File: src/rtl/cla_pkg.sv
`default_nettype none
// ============================================================================
//  Module      : cla_pkg
//  Description : Shared constants and FSM encoding for the serial
//                carry-lookahead adder sequencer.
//                Optional feature macro used by the slice: CLA_OVF_EN.
//  Revision    : 1.0  initial release
// ============================================================================
package cla_pkg;

   // Bits consumed per clock by the shared lookahead slice.
   localparam int CLA_CHUNK = 2;

   // Sequencer state encoding (explicit 2-bit width).
   typedef logic [1:0] state_t;
   localparam state_t ST_IDLE = 2'd0;
   localparam state_t ST_RUN  = 2'd1;
   localparam state_t ST_DONE = 2'd2;

   // Chunk-counter width: $clog2(WIDTH/2) with a floor of one bit so a
   // single-chunk adder still has a legal counter.
   function automatic int idx_width(input int width);
      int nchunk;
      nchunk = width / CLA_CHUNK;
      if (nchunk <= 1)
         return 1;
      return $clog2(nchunk);
   endfunction

endpackage
`default_nettype wire

File: src/rtl/cla_carry_generate_2bits.sv
`default_nettype none
// ============================================================================
//  Module      : cla_carry_generate_2bits
//  Description : 2-bit carry-lookahead generator. Produces the carry into
//                bit 1 and the carry out of bit 1 directly from p/g/cin.
//  Ports       : p[1:0], g[1:0] - propagate / generate terms (in)
//                cin            - carry into bit 0 (in)
//                c0             - carry into bit 1 (out)
//                c1             - carry out of the 2-bit group (out)
//  Revision    : 1.0  initial release
// ============================================================================
module cla_carry_generate_2bits (
   input  logic [1:0] p,
   input  logic [1:0] g,
   input  logic       cin,
   output logic       c0,
   output logic       c1
);

   assign c0 = g[0] | (p[0] & cin);
   assign c1 = g[1] | (p[1] & g[0]) | (p[1] & p[0] & cin);

endmodule
`default_nettype wire

File: src/rtl/cla_pg_chunk_2bits.sv
`default_nettype none
// ============================================================================
//  Module      : cla_pg_chunk_2bits
//  Description : Purely combinational 2-bit adder chunk: p/g generation, one
//                lookahead carry generator and the sum XORs.
//  Ports       : a[1:0], b[1:0] - operand chunk (in)
//                cin            - carry into the chunk (in)
//                s[1:0]         - chunk sum (out)
//                c0             - carry into the chunk's upper bit (out)
//                c1             - chunk carry-out (out)
//  Revision    : 1.0  initial release
// ============================================================================
module cla_pg_chunk_2bits (
   input  logic [1:0] a,
   input  logic [1:0] b,
   input  logic       cin,
   output logic [1:0] s,
   output logic       c0,
   output logic       c1
);

   logic [1:0] w_p;
   logic [1:0] w_g;

   assign w_p = a ^ b;
   assign w_g = a & b;

   cla_carry_generate_2bits u_cgen (
      .p   (w_p),
      .g   (w_g),
      .cin (cin),
      .c0  (c0),
      .c1  (c1)
   );

   assign s[0] = w_p[0] ^ cin;
   assign s[1] = w_p[1] ^ c0;

endmodule
`default_nettype wire

File: src/rtl/cla_serial_adder_ctrl.sv
`default_nettype none
// ============================================================================
//  Module      : cla_serial_adder_ctrl
//  Description : Multi-cycle sequencer adding two WIDTH-bit operands two bits
//                per clock through one shared 2-bit lookahead chunk. Operands
//                are latched on an accepted start, chunks are processed
//                LSB->MSB with a registered ripple carry, and the result is
//                presented registered with a one-cycle done pulse.
//  Config      : CLA_OVF_EN - adds the 'ovf' output (two's-complement
//                overflow, registered with cout).
//  Ports       : clk, rst (async, active-high)
//                start        - request, accepted only while ready=1
//                a, b, cin    - operands, sampled on accepted start
//                ready        - IDLE or DONE
//                busy         - RUN
//                done         - one-cycle result-valid pulse
//                sum, cout    - registered result, held until next accept
//                ovf          - (CLA_OVF_EN only) signed overflow
//  Revision    : 1.0  initial release
// ============================================================================
module cla_serial_adder_ctrl #(
   parameter int WIDTH = 16
) (
   input  logic             clk,
   input  logic             rst,
   input  logic             start,
   input  logic [WIDTH-1:0] a,
   input  logic [WIDTH-1:0] b,
   input  logic             cin,
   output logic             ready,
   output logic             busy,
   output logic             done,
   output logic [WIDTH-1:0] sum,
   output logic             cout
`ifdef CLA_OVF_EN
   ,
   output logic             ovf
`endif
);

   import cla_pkg::*;

   localparam int NCHUNK = WIDTH / CLA_CHUNK;
   localparam int IDXW   = idx_width(WIDTH);
   localparam logic [IDXW-1:0] LAST_IDX = IDXW'(NCHUNK - 1);

   generate
      if ((WIDTH < 2) || ((WIDTH % 2) != 0)) begin : g_width_check
         $error("cla_serial_adder_ctrl: WIDTH must be even and >= 2");
      end
   endgenerate

   state_t           r_state;
   logic [IDXW-1:0]  r_idx;
   logic             r_carry;
   logic [WIDTH-1:0] r_a;
   logic [WIDTH-1:0] r_b;
   logic [WIDTH-1:0] r_sum;
   logic             r_cout;
   logic             r_done;
`ifdef CLA_OVF_EN
   logic             r_ovf;
`endif

   // Bit offset of the current chunk: idx*2.
   logic [IDXW:0]    w_lo;
   logic [1:0]       w_a2;
   logic [1:0]       w_b2;
   logic [1:0]       w_s2;
   logic             w_c0;
   logic             w_c1;
   logic             w_accept;

   assign w_lo = {r_idx, 1'b0};
   assign w_a2 = r_a[w_lo +: 2];
   assign w_b2 = r_b[w_lo +: 2];

   cla_pg_chunk_2bits u_chunk (
      .a   (w_a2),
      .b   (w_b2),
      .cin (r_carry),
      .s   (w_s2),
      .c0  (w_c0),
      .c1  (w_c1)
   );

   // start is only honoured while ready; in RUN it is ignored entirely.
   assign w_accept = start && ((r_state == ST_IDLE) || (r_state == ST_DONE));

   always_ff @(posedge clk or posedge rst) begin
      if (rst) begin
         r_state <= ST_IDLE;
         r_idx   <= '0;
         r_carry <= 1'b0;
         r_a     <= '0;
         r_b     <= '0;
         r_sum   <= '0;
         r_cout  <= 1'b0;
         r_done  <= 1'b0;
`ifdef CLA_OVF_EN
         r_ovf   <= 1'b0;
`endif
      end else begin
         // done is a single-cycle pulse, even when a new add is accepted
         // straight out of DONE.
         r_done <= 1'b0;
         case (r_state)
            ST_RUN: begin
               r_sum[w_lo +: 2] <= w_s2;
               r_carry          <= w_c1;
               r_idx            <= r_idx + 1'b1;
               if (r_idx == LAST_IDX) begin
                  r_state <= ST_DONE;
                  r_done  <= 1'b1;
                  r_cout  <= w_c1;
`ifdef CLA_OVF_EN
                  // In the last chunk c0 is the carry into the MSB.
                  r_ovf   <= w_c0 ^ w_c1;
`endif
               end
            end
            ST_IDLE, ST_DONE: begin
               if (w_accept) begin
                  // sum/cout are intentionally left untouched here; they
                  // keep the previous result until overwritten chunk-wise.
                  r_a     <= a;
                  r_b     <= b;
                  r_carry <= cin;
                  r_idx   <= '0;
                  r_state <= ST_RUN;
               end else begin
                  r_state <= ST_IDLE;
               end
            end
            default: r_state <= ST_IDLE;
         endcase
      end
   end

   assign ready = (r_state == ST_IDLE) || (r_state == ST_DONE);
   assign busy  = (r_state == ST_RUN);
   assign done  = r_done;
   assign sum   = r_sum;
   assign cout  = r_cout;
`ifdef CLA_OVF_EN
   assign ovf   = r_ovf;
`endif

endmodule
`default_nettype wire
File: config.mk
export PLATFORM = asap7
export DESIGN_NAME = cla_serial_adder_ctrl
export DESIGN_NICKNAME = d
export VERILOG_FILES = /design/src/rtl/cla_pkg.sv /design/src/rtl/cla_carry_generate_2bits.sv /design/src/rtl/cla_pg_chunk_2bits.sv /design/src/rtl/cla_serial_adder_ctrl.sv
export SDC_FILE = /design/constraint.sdc
export NUM_CORES = 1
export LEC_CHECK = 0
export ABC_AREA = 1
export BUFFER_PORTS_ARGS = -buffer_cell BUFx2_ASAP7_75t_R
export CORE_ASPECT_RATIO = 0.7
export CORE_MARGIN = 1
export CORE_UTILIZATION = 35
export CORNER = BC
export DETAILED_ROUTE_END_ITERATION = 6
export GPL_TIMING_DRIVEN = 1
export PLACE_DENSITY = 0.62
export RECOVER_POWER = 25
export SLEW_MARGIN = 20
export SYNTH_ARGS = -nofsm -noshare
export SYNTH_HDL_FRONTEND = slang
export SYNTH_SLANG_ARGS = --single-unit
File: constraint.sdc
# times in ps, capacitances in fF
create_clock -name clk -period 260 [get_ports clk]
set_input_delay 26 -clock clk [delete_from_list [all_inputs] [get_ports clk]]
set_output_delay 26 -clock clk [all_outputs]
set_load 2 [all_outputs]
==> flow_summary.json, run 1 <==
{
  "row_count": 34,
  "drtAntennaViolNets": 0,
  "pre_cts_slack_ps": 17.1,
  "die_x_um": 15.4,
  "outcome": "finished, final reports clean",
  "clkPwrFrac": 0.090,
  "hold_viol": 0,
  "cp-start-kind": "flop",
  "cp_max_fo": 20,
  "cp_slowest_cell": "DFFASRHQNx1",
  "insertedDiodeCount": 0,
  "pwr_density_cell_nw_per_um2": 36900,
  "cts_tree": "done",
  "max-slew-margin-rel": 0.423,
  "worstPathBufferInverterCount": 3,
  "syn_area_um2": 44.3,
  "slowest_delay_ps": 53,
  "fin_util": 0.446,
  "fmax_mhz": 4060,
  "via_per_inst": 5.78,
  "whs_ps": 2.84,
  "hold_class": "primary input to flop",
  "start_util": 0.360,
  "fillCellCount": 657,
  "cts-root-buf": "BUFx4",
  "fin_total_pwr_mw": 2.02,
  "power_switching_mw": 0.937,
  "period_needed_ps": 246,
  "hold_end": "r_a[8]",
  "hold-path-cell-count": 3,
  "h-tree-depth": 2,
  "synthFlopType": "DFFASRHQNx1",
  "register_area_um2": 21.2,
  "clock_sinks": 56,
  "die_area_um2": 176,
  "post-route-period-util": 0.947,
  "r2r-end": "sum[11]",
  "cp_top_family": "simple AND/OR/NAND/NOR gates",
  "drv_slew": 0,
  "power_frac_comb": 0.567,
  "drt_iter0_drc": 60,
  "vias": 2965,
  "crit_path_frequent_cell": "NOR2x2",
  "wire_per_inst_um": 1.61,
  "avgSynthCellArea_um2": 0.147,
  "core-area_um2": 123,
  "rrSetupSlack_ps": 14,
  "ir_drop_uv": 7990,
  "seqPwrFrac": 0.342,
  "grt_pass1_vias": 2891,
  "path_class": "flop to flop",
  "setup_violations": 0,
  "finalNetCount": 481,
  "wl_um": 825,
  "reg2reg_depth": 11,
  "clk_latency_ps": 45,
  "ys_seq_elements": 56,
  "dpl.hpwl_um": 612,
  "fp.dieH_um": 11.4,
  "grt_start_max_net_pins": 57,
  "p_sw_frac": 0.464,
  "grt_pass1_wl_um": 1380,
  "grt_overflow": 0,
  "cts_setup_buffers": 0,
  "drive_gt1_frac": 0.294,
  "worstHoldStart": "a[8]",
  "cp.required_ps": 292,
  "rr_startpoint": "r_idx[0]",
  "skew_ps": 3.01,
  "seq_area_frac_synth": 0.480,
  "synth_cell_type_count": 23,
  "cap_viol_max_count": 0,
  "clockBufferDepth": 2,
  "gp_congestion": 0.534,
  "clk_pin_slew_ps": 23,
  "path_depth": 11,
  "areaGrowthSynthToFinish_pct": 23.7,
  "async_reset_ff_frac": 1.00,
  "critPathArrivalTime_ps": 278,
  "p_leak_nw": 24.5,
  "synth_cells": 302,
  "numPortBuffers": 55,
  "final.setup.worst_slack_ps": 13.7,
  "grt_setup_unrepaired": "false",
  "worstMarginPinSlew_ps": 185,
  "fin_setup_tns_ps": 0,
  "route.detailed.drc": 0,
  "first_pass_iters": 2,
  "crit_chain": "BUFx6f, NOR2x1, OAI21x1, AOI21x1, NOR2x2, INVx4, FAx1, INVx1, NOR2x2, NOR2x2, AOI21x1",
  "multiInputGateArea_um2": 19.4,
  "grt.total_usage": 0.0598,
  "crit_path_end_kind": "flop",
  "cts_buffers": 5,
  "io_pins": 56,
  "yosysWarnings": 1,
  "intPower_mw": 1.08
}
==> area by class of cell <==
| type | count | area share |
|---|---|---|
| sequential | 56 | 0.388 |
| multi-input combinational | 196 | 0.354 |
| timing repair buffer | 96 | 0.132 |
| tie | 56 | 0.0447 |
| tap | 68 | 0.0362 |
| inverter | 33 | 0.0295 |
| clock buffer | 7 | 0.0149 |
| clock inverter | 1 | 0.00133 |
==> cell usage in the layout (no fill, tap or decap) <==
cell         Yosys  routed
BUFx12           0       1
BUFx4            0       5
NOR2x1          76      76
AO21x1          44      44
INVx4            1       1
DFFASRHQNx1     56      56
BUFx2            8      90
AND2x2           4       4
INVx5            1       1
NOR2x2          16      16
TIEHIx1          1      56
BUFx6f           3       2
NAND2x1          4       4
NAND2x2          1       1
OAI21x1         19      19
FAx1             1       1
AND3x1          10      10
AO32x1           1       1
OR2x2            1       1
INVx2            1       1
INVx3            2       3
AOI21x1         19      19
INVx1           28      28
BUFx3            2       5
==> Yosys cell counts (2+ instances only) <==
master       number  area (um^2)
AND2x2            4        0.350
NOR2x2           16         2.33
AO21x1           44         3.85
AND3x1           10        0.875
BUFx2             8        0.583
BUFx12f           3        0.787
BUFx3             2        0.175
INVx1            28         1.22
BUFx6f            3        0.437
NAND2x1           4        0.350
OAI21x1          19         2.22
DFFASRHQNx1      56         21.2
NOR2x1           76         6.65
AOI21x1          19         2.22
INVx3             2        0.146
==> flip-flops by register name (all words and copies together), names as in the netlist <==
register	flops
cout	1
done	1
r_a	16
r_b	16
r_carry	1
r_idx	3
r_state	2
sum	16
==> routing by layer <==
metal / global-route usage / vias to the layer above / routed length [um] / share of wire
M1: - / 1176 / - / -
M5: 0.0236 / 0 / 39 / 0.047
M3: 0.105 / 121 / 368 / 0.45
M2: 0.149 / 1631 / 362 / 0.44
M6: 0 / 0 / 0 / 0
M4: 0.0180 / 37 / 55 / 0.067
M7: 0 / - / 0 / 0
==> repair_timing <==
action,in CTS,in global routing
hold buffers,33,0
resized for setup,0,0
hold endpoints to repair,33,0
==> cells by family (layout without fill, tap and decap cells) <==
group	Yosys count	count (layout)	synth area share
other	1	56	0.000988
AO/OA/AOI/OAI	83	83	0.190
buffers and inverters	49	137	0.0814
flip-flops	56	56	0.480
AND/OR/NAND/NOR	112	112	0.244
adder cells (fa/ha/maj)	1	1	0.00461
==> power groups by stage <==
| stage | Sequential [mW] | Combinational (mW) | Clock [mW] |
|---|---|---|---|
| global placement | 0.704 | 1.13 | 0 |
| global route | 0.702 | 1.21 | 0.194 |
| CTS | 0.693 | 1.15 | 0.186 |
| detailed placement | 0.703 | 1.14 | 0 |
| floorplan | 0.685 | 1.04 | 0 |
| finish | 0.691 | 1.15 | 0.183 |
==> worst max path at each step <==
stage | startpoint | endpoint | slack, ps
finish | r_idx[0] | sum[11] | 14
CTS | r_idx[0] | sum[11] | 14
global placement | r_idx[0] | sum[5] | 22
global route | r_idx[0] | sum[3] | 5
floorplan | r_idx[0] | sum[11] | 20
detailed placement | r_idx[0] | sum[13] | 17
==> metrics by stage <==
stage | instances | instance area, um^2
final | 513 | 54.8
after global routing | 513 | 54.8
after CTS | 513 | 54.8
after detailed placement | 472 | 51.5
after global placement | 472 | 51.5
after floorplan | 357 | 46.7
==> tightest hold or removal path: cells and delay by family <==
kind	cells	cell delay, ps
buffers and inverters	2	22
AO/OA/AOI/OAI	1	14
No activity file was read; power rests on OpenSTA's default activity.
==> run 2, diff against run 1 <==
Settings changed: CTS_BUF_LIST set to BUFx16f_ASAP7_75t_R.
==> run 2 against run 1 <==
  * Register-to-register slack about the same
  * Cell count decreased by 6.4%
  * Via count decreased by 4.7%
  * Highest routed layer unchanged
  * Critical endpoint is now sum[15]
  * Largest cell class unchanged
  * Non-clock buffer count decreased by 33
==> flow_summary.json, run 2 (same netlist as run 1, synthesis figures left out) <==
{
  "drt_iter0_drc": 65,
  "die_x_um": 15.4,
  "hold_viol": 0,
  "path_class": "flop to flop",
  "use_m2": 0.148,
  "worstMarginPinSlew_ps": 183,
  "layout_commonest_cell": "NOR2x1",
  "clock_sinks": 56,
  "wire_per_inst_um": 1.70,
  "cp-start-kind": "flop",
  "row_count": 34,
  "start_util": 0.360,
  "p_sw_frac": 0.447,
  "core-area_um2": 123,
  "grt_pass1_wl_um": 1360,
  "numPortBuffers": 55,
  "dpl.hpwl_um": 612,
  "cts_hold_buf": 0,
  "clkPwrFrac": 0.141,
  "ir_drop_uv": 8070,
  "max-slew-margin-rel": 0.427,
  "setup_violations": 0,
  "first_pass_iters": 2,
  "power_frac_comb": 0.532,
  "p_leak_nw": 24.0,
  "h-tree-depth": 2,
  "hold_class": "primary input to flop",
  "grt.total_usage": 0.0593,
  "seqPwrFrac": 0.327,
  "finalNetCount": 448,
  "cp.required_ps": 278,
  "fin_setup_tns_ps": 0,
  "cts_resized": 0,
  "crit_path_end_kind": "flop",
  "cap_viol_max_count": 0,
  "cts-root-buf": "BUFx16f",
  "grt_overflow": 0,
  "vias": 2827,
  "power_switching_mw": 0.954,
  "drtAntennaViolNets": 0,
  "cts_setup_buffers": 0,
  "areaGrowthSynthToFinish_pct": 20.3,
  "gp_congestion": 0.534,
  "die_area_um2": 176,
  "clk_latency_ps": 34,
  "fmax_mhz": 4080,
  "grt_util_m3": 0.103,
  "intPower_mw": 1.18,
  "grt.busiest_layer": "M2",
  "grt_start_max_net_pins": 57,
  "via_per_inst": 5.89,
  "fin_total_pwr_mw": 2.13,
  "fp.dieH_um": 11.4,
  "clk_pin_slew_ps": 12,
  "cts_tree": "done",
  "clockBufferDepth": 2,
  "grt.m4_usage": 0.0198,
  "post-route-period-util": 0.942,
  "drive_gt1_frac": 0.235,
  "skew_ps": 3.35,
  "critPathArrivalTime_ps": 263,
  "cp_max_fo": 20,
  "period_needed_ps": 245,
  "pwr_density_cell_nw_per_um2": 40000,
  "outcome": "finished, final reports clean",
  "final_cell_mix": "76 x NOR2x1, 56 x DFFASRHQNx1, 56 x TIEHIx1, 56 x BUFx2, 44 x AO21x1",
  "grt_setup_unrepaired": "false",
  "cts_buffers": 5,
  "grt_pass1_vias": 2757,
  "insertedDiodeCount": 0,
  "whs_ps": 3.60,
  "drv_slew": 0,
  "route.detailed.drc": 0,
  "fin_util": 0.433,
  "wl_um": 815,
  "io_pins": 56
}
[run 2: cell count changes in the layout (fill, tap and decap cells not counted)]
cell	before	now
BUFx2	90	56
INVx1	28	29
BUFx16f	0	5
BUFx12	1	0
INVx2	1	2
BUFx4	5	0
[run 2: routing by layer]
| layer | vias to the layer above | wire length [um] | part of all wire |
|---|---|---|---|
| M2 | 1544 | 354 | 0.43 |
| M4 | 40 | 62 | 0.076 |
| M6 | 0 | 0 | 0 |
| M1 | 1110 | - | - |
| M3 | 133 | 360 | 0.44 |
| M7 | - | 0 | 0 |
| M5 | 0 | 37 | 0.045 |
[run 2: layout make-up]
class	count	area (um^2)
Tie cell	56	2.45
Multi-Input combinational cell	196	19.4
Clock inverter	3	0.175
Clock buffer	5	1.60
Tap cell	68	1.98
Timing Repair Buffer	63	4.81
Inverter	33	1.62
Fill cell	643	69.7
Sequential cell	56	21.2
[run 2: through the flow]
step	cells	area, um^2	setup WS (ps)
after floorplan	357	46.7	19.9
after global placement	472	51.5	21.7
after detailed placement	472	51.5	17.1
after CTS	480	53.3	15.3
after global routing	480	53.3	6.99
final	480	53.3	15.0
[run 2: final timing paths]
| check | startpoint | endpoint | slack [ps] | cells after the start |
|---|---|---|---|---|
| min in group asynchronous | rst | sum[8] | 43 | 3 |
| max in group asynchronous | rst | r_b[1] | 179 | 3 |
| worst max-delay path | r_idx[0] | sum[15] | 15 | 11 |
| worst min-delay path | b[10] | r_b[10] | 4 | 2 |
| worst max register to register | r_idx[0] | sum[15] | 15 | 11 |
| worst min register to register | sum[3] | sum[3] | 48 | 3 |
[run 2: power by group through the flow]
stage | logic, mW | registers, mW | clock network (mW)
after global placement | 1.13 | 0.704 | 0
after CTS | 1.14 | 0.698 | 0.305
after detailed placement | 1.14 | 0.703 | 0
after global routing | 1.19 | 0.706 | 0.313
after floorplan | 1.04 | 0.685 | 0
final | 1.13 | 0.696 | 0.301
[run 2: worst max-delay path: stages, from the launching register on]
cell and delay, ps:
DFFASRHQNx1 50, BUFx6f 31, NOR2x1 17, OAI21x1 14
AOI21x1 13, NOR2x2 13, INVx4 7, FAx1 22
INVx1 16, NOR2x2 11, NOR2x2 18, AOI21x1 13
==> run 3, diff against run 2 <==
Settings changed: SYNTH_HIERARCHICAL set to 1, SYNTH_MINIMUM_KEEP_SIZE set to 0.
==> run 3 against run 2 <==
  * Sequential share of layout area fell by 2.4 points
  * Cell area rose by 6.4%
  * Synthesized cell count rose by 17%
  * Critical path depth rose by 1
  * Worst hold slack improved by 9.0 ps
  * Clock-buffer cell count did not move
  * Maximum frequency fell by 0.29%
  * Clock skew fell by 0.27 ps
==> flow_summary.json, run 3 <==
{
  "outcome": "finished, final reports clean",
  "areaGrowthSynthToFinish_pct": 22.5,
  "worstHoldStart": "a[9]",
  "drtAntennaViolNets": 0,
  "synth_area_leader_cell": "DFFASRHQNx1",
  "drt_iter0_drc": 87,
  "hold_class": "primary input to flop",
  "clock_sinks": 56,
  "m2_length_um": 408,
  "cap_viol_max_count": 0,
  "synth_area_leaders": "DFFASRHQNx1 46%, NAND2x1 11%, AO21x1 7.0%",
  "pwr_density_cell_nw_per_um2": 39900,
  "skew_ps": 3.08,
  "synthFlopType": "DFFASRHQNx1",
  "setup_violations": 0,
  "grt_overflow": 0,
  "clockBufferDepth": 2,
  "ys_seq_elements": 56,
  "async_reset_ff_frac": 1.00,
  "rr_startpoint": "r_idx[0]",
  "hold_end": "r_a[9]",
  "post-route-period-util": 0.945,
  "cp_max_fo": 15,
  "syn_area_um2": 46.3,
  "cts_tree": "done",
  "whs_ps": 12.6,
  "cts_hold_buf": 0,
  "rrSetupSlack_ps": 14,
  "die_area_um2": 183,
  "grt.total_usage": 0.0623,
  "yosysTopAreaCellShare": 0.459,
  "yosysWarnings": 34,
  "synth_cell_type_count": 22,
  "start_util": 0.358,
  "wl_m3_um": 399,
  "hold_viol": 0,
  "worstMarginPinSlew_ps": 187,
  "final_cells": 542,
  "drive_gt1_frac": 0.206,
  "grt_pass1_vias": 3019,
  "row_count": 35,
  "p_leak_nw": 26.8,
  "path_class": "flop to flop",
  "gp_congestion": 0.560,
  "grt_pass1_wl_um": 1470,
  "multiInputGateArea_um2": 20.6,
  "layout_commonest_cell": "INVx1",
  "route.m4.wl_um": 72,
  "cts-root-buf": "BUFx16f",
  "fp.dieH_um": 11.6,
  "route.detailed.drc": 0,
  "crit_path_end_kind": "flop",
  "register_area_um2": 21.2,
  "dpl.cell_count": 528,
  "fin_setup_tns_ps": 0,
  "max-slew-margin-rel": 0.416,
  "vias": 3251,
  "period_needed_ps": 246,
  "insertedDiodeCount": 0,
  "synthTopCellsByCount": "63 x INVx1, 58 x NAND2x1, 56 x DFFASRHQNx1",
  "via_per_inst": 6.00,
  "wl_um": 922,
  "clk_pin_slew_ps": 12,
  "cts_buffers": 5,
  "synth.most_common_cell": "INVx1",
  "grt_start_max_net_pins": 57,
  "grt_setup_unrepaired": "false",
  "drv_slew": 0,
  "core-area_um2": 129,
  "fillCellCount": 693,
  "dpl.hpwl_um": 684,
  "io_pins": 56,
  "synth_cells": 353,
  "first_pass_iters": 3,
  "fmax_mhz": 4070,
  "final_cell_mix": "65 x INVx1, 58 x NAND2x1, 56 x DFFASRHQNx1, 56 x TIEHIx1, 56 x BUFx2",
  "finalNetCount": 507,
  "reg2reg_depth": 12,
  "numPortBuffers": 55,
  "avgSynthCellArea_um2": 0.131,
  "wire_per_inst_um": 1.70,
  "h-tree-depth": 2,
  "die_x_um": 15.7,
  "cp.required_ps": 278,
  "seq_area_frac_synth": 0.459,
  "r2r-end": "sum[3]",
  "clk_latency_ps": 33,
  "cp-start-kind": "flop",
  "hold-path-cell-count": 3,
  "critPathArrivalTime_ps": 264,
  "ir_drop_uv": 13000
}
run 3: worst max path at each step:
stage	startpoint	slack, ps	endpoint
after global placement	r_idx[0]	15	sum[5]
after floorplan	r_idx[0]	0.5	sum[11]
after detailed placement	r_idx[0]	12	sum[3]
after global routing	r_idx[0]	2	sum[3]
after CTS	r_idx[0]	9	sum[3]
final	r_idx[0]	14	sum[3]
run 3: repair_timing:
action | in CTS | in global routing
gates resized for setup | 0 | 1
hold endpoints to repair | 0 | 0
endpoints found under the setup margin | 0 | 4
setup buffers | 0 | 6
run 3: area by class of cell:
class | instances | share of cell area
Tap cell | 70 | 0.0360
Multi-Input combinational cell | 212 | 0.363
Timing Repair Buffer | 73 | 0.0993
Clock inverter | 3 | 0.00257
Sequential cell | 56 | 0.374
Clock buffer | 5 | 0.0283
Inverter | 67 | 0.0535
Tie cell | 56 | 0.0432
run 3: cells by family (layout without fill, tap and decap cells):
kind of cell    Yosys count  in the layout  share of synthesized area
simple gates            122            122                      0.237
compound gates           86             86                      0.193
flops                    56             56                      0.459
other cells               1             56                   0.000945
xor+xnor                  4              4                     0.0145
buf+inv                  84            148                     0.0958
run 3: layer usage:
| metal | share of wire | vias to the layer above | global-route usage |
|---|---|---|---|
| M6 | 0 | 0 | 0 |
| M3 | 0.43 | 159 | 0.108 |
| M5 | 0.047 | 0 | 0.0227 |
| M2 | 0.44 | 1787 | 0.160 |
| M1 | - | 1269 | - |
| M7 | 0 | - | 0 |
| M4 | 0.078 | 36 | 0.0175 |
run 3: worst max-delay path: stages, from the launching register on:
cell	delay, ps
DFFASRHQNx1	50
INVx3	26
NAND2x1	11
AOI21x1	11
OAI21x1	8
NAND2x1	15
XOR2x2	32
AOI21x1	9
INVx1	10
XOR2x1	18
BUFx3	19
NOR2x1	11
NOR2x1	8
run 3: power breakdown:
group | total, mW | internal, mW | switching, mW | leakage (nW)
clock | 0.298 | 0.178 | 0.119 | 1.70
sequential | 0.593 | 0.536 | 0.0573 | 6.38
combinational | 1.37 | 0.518 | 0.852 | 18.7
total | 2.26 | 1.23 | 1.03 | 26.8
run 3: metrics by stage:
| stage | setup slack [ps] | power (mW) | cell area (um^2) | util |
|---|---|---|---|---|
| after global routing | 2.32 | 2.34 | 56.7 | 0.439 |
| after floorplan | 0.486 | 1.76 | 48.7 | - |
| after detailed placement | 11.8 | 1.94 | 54.4 | 0.421 |
| after global placement | 15.4 | 1.93 | 54.4 | 0.421 |
| after CTS | 9.48 | 2.24 | 56.2 | 0.435 |
| final | 14.3 | 2.26 | 56.7 | 0.439 |
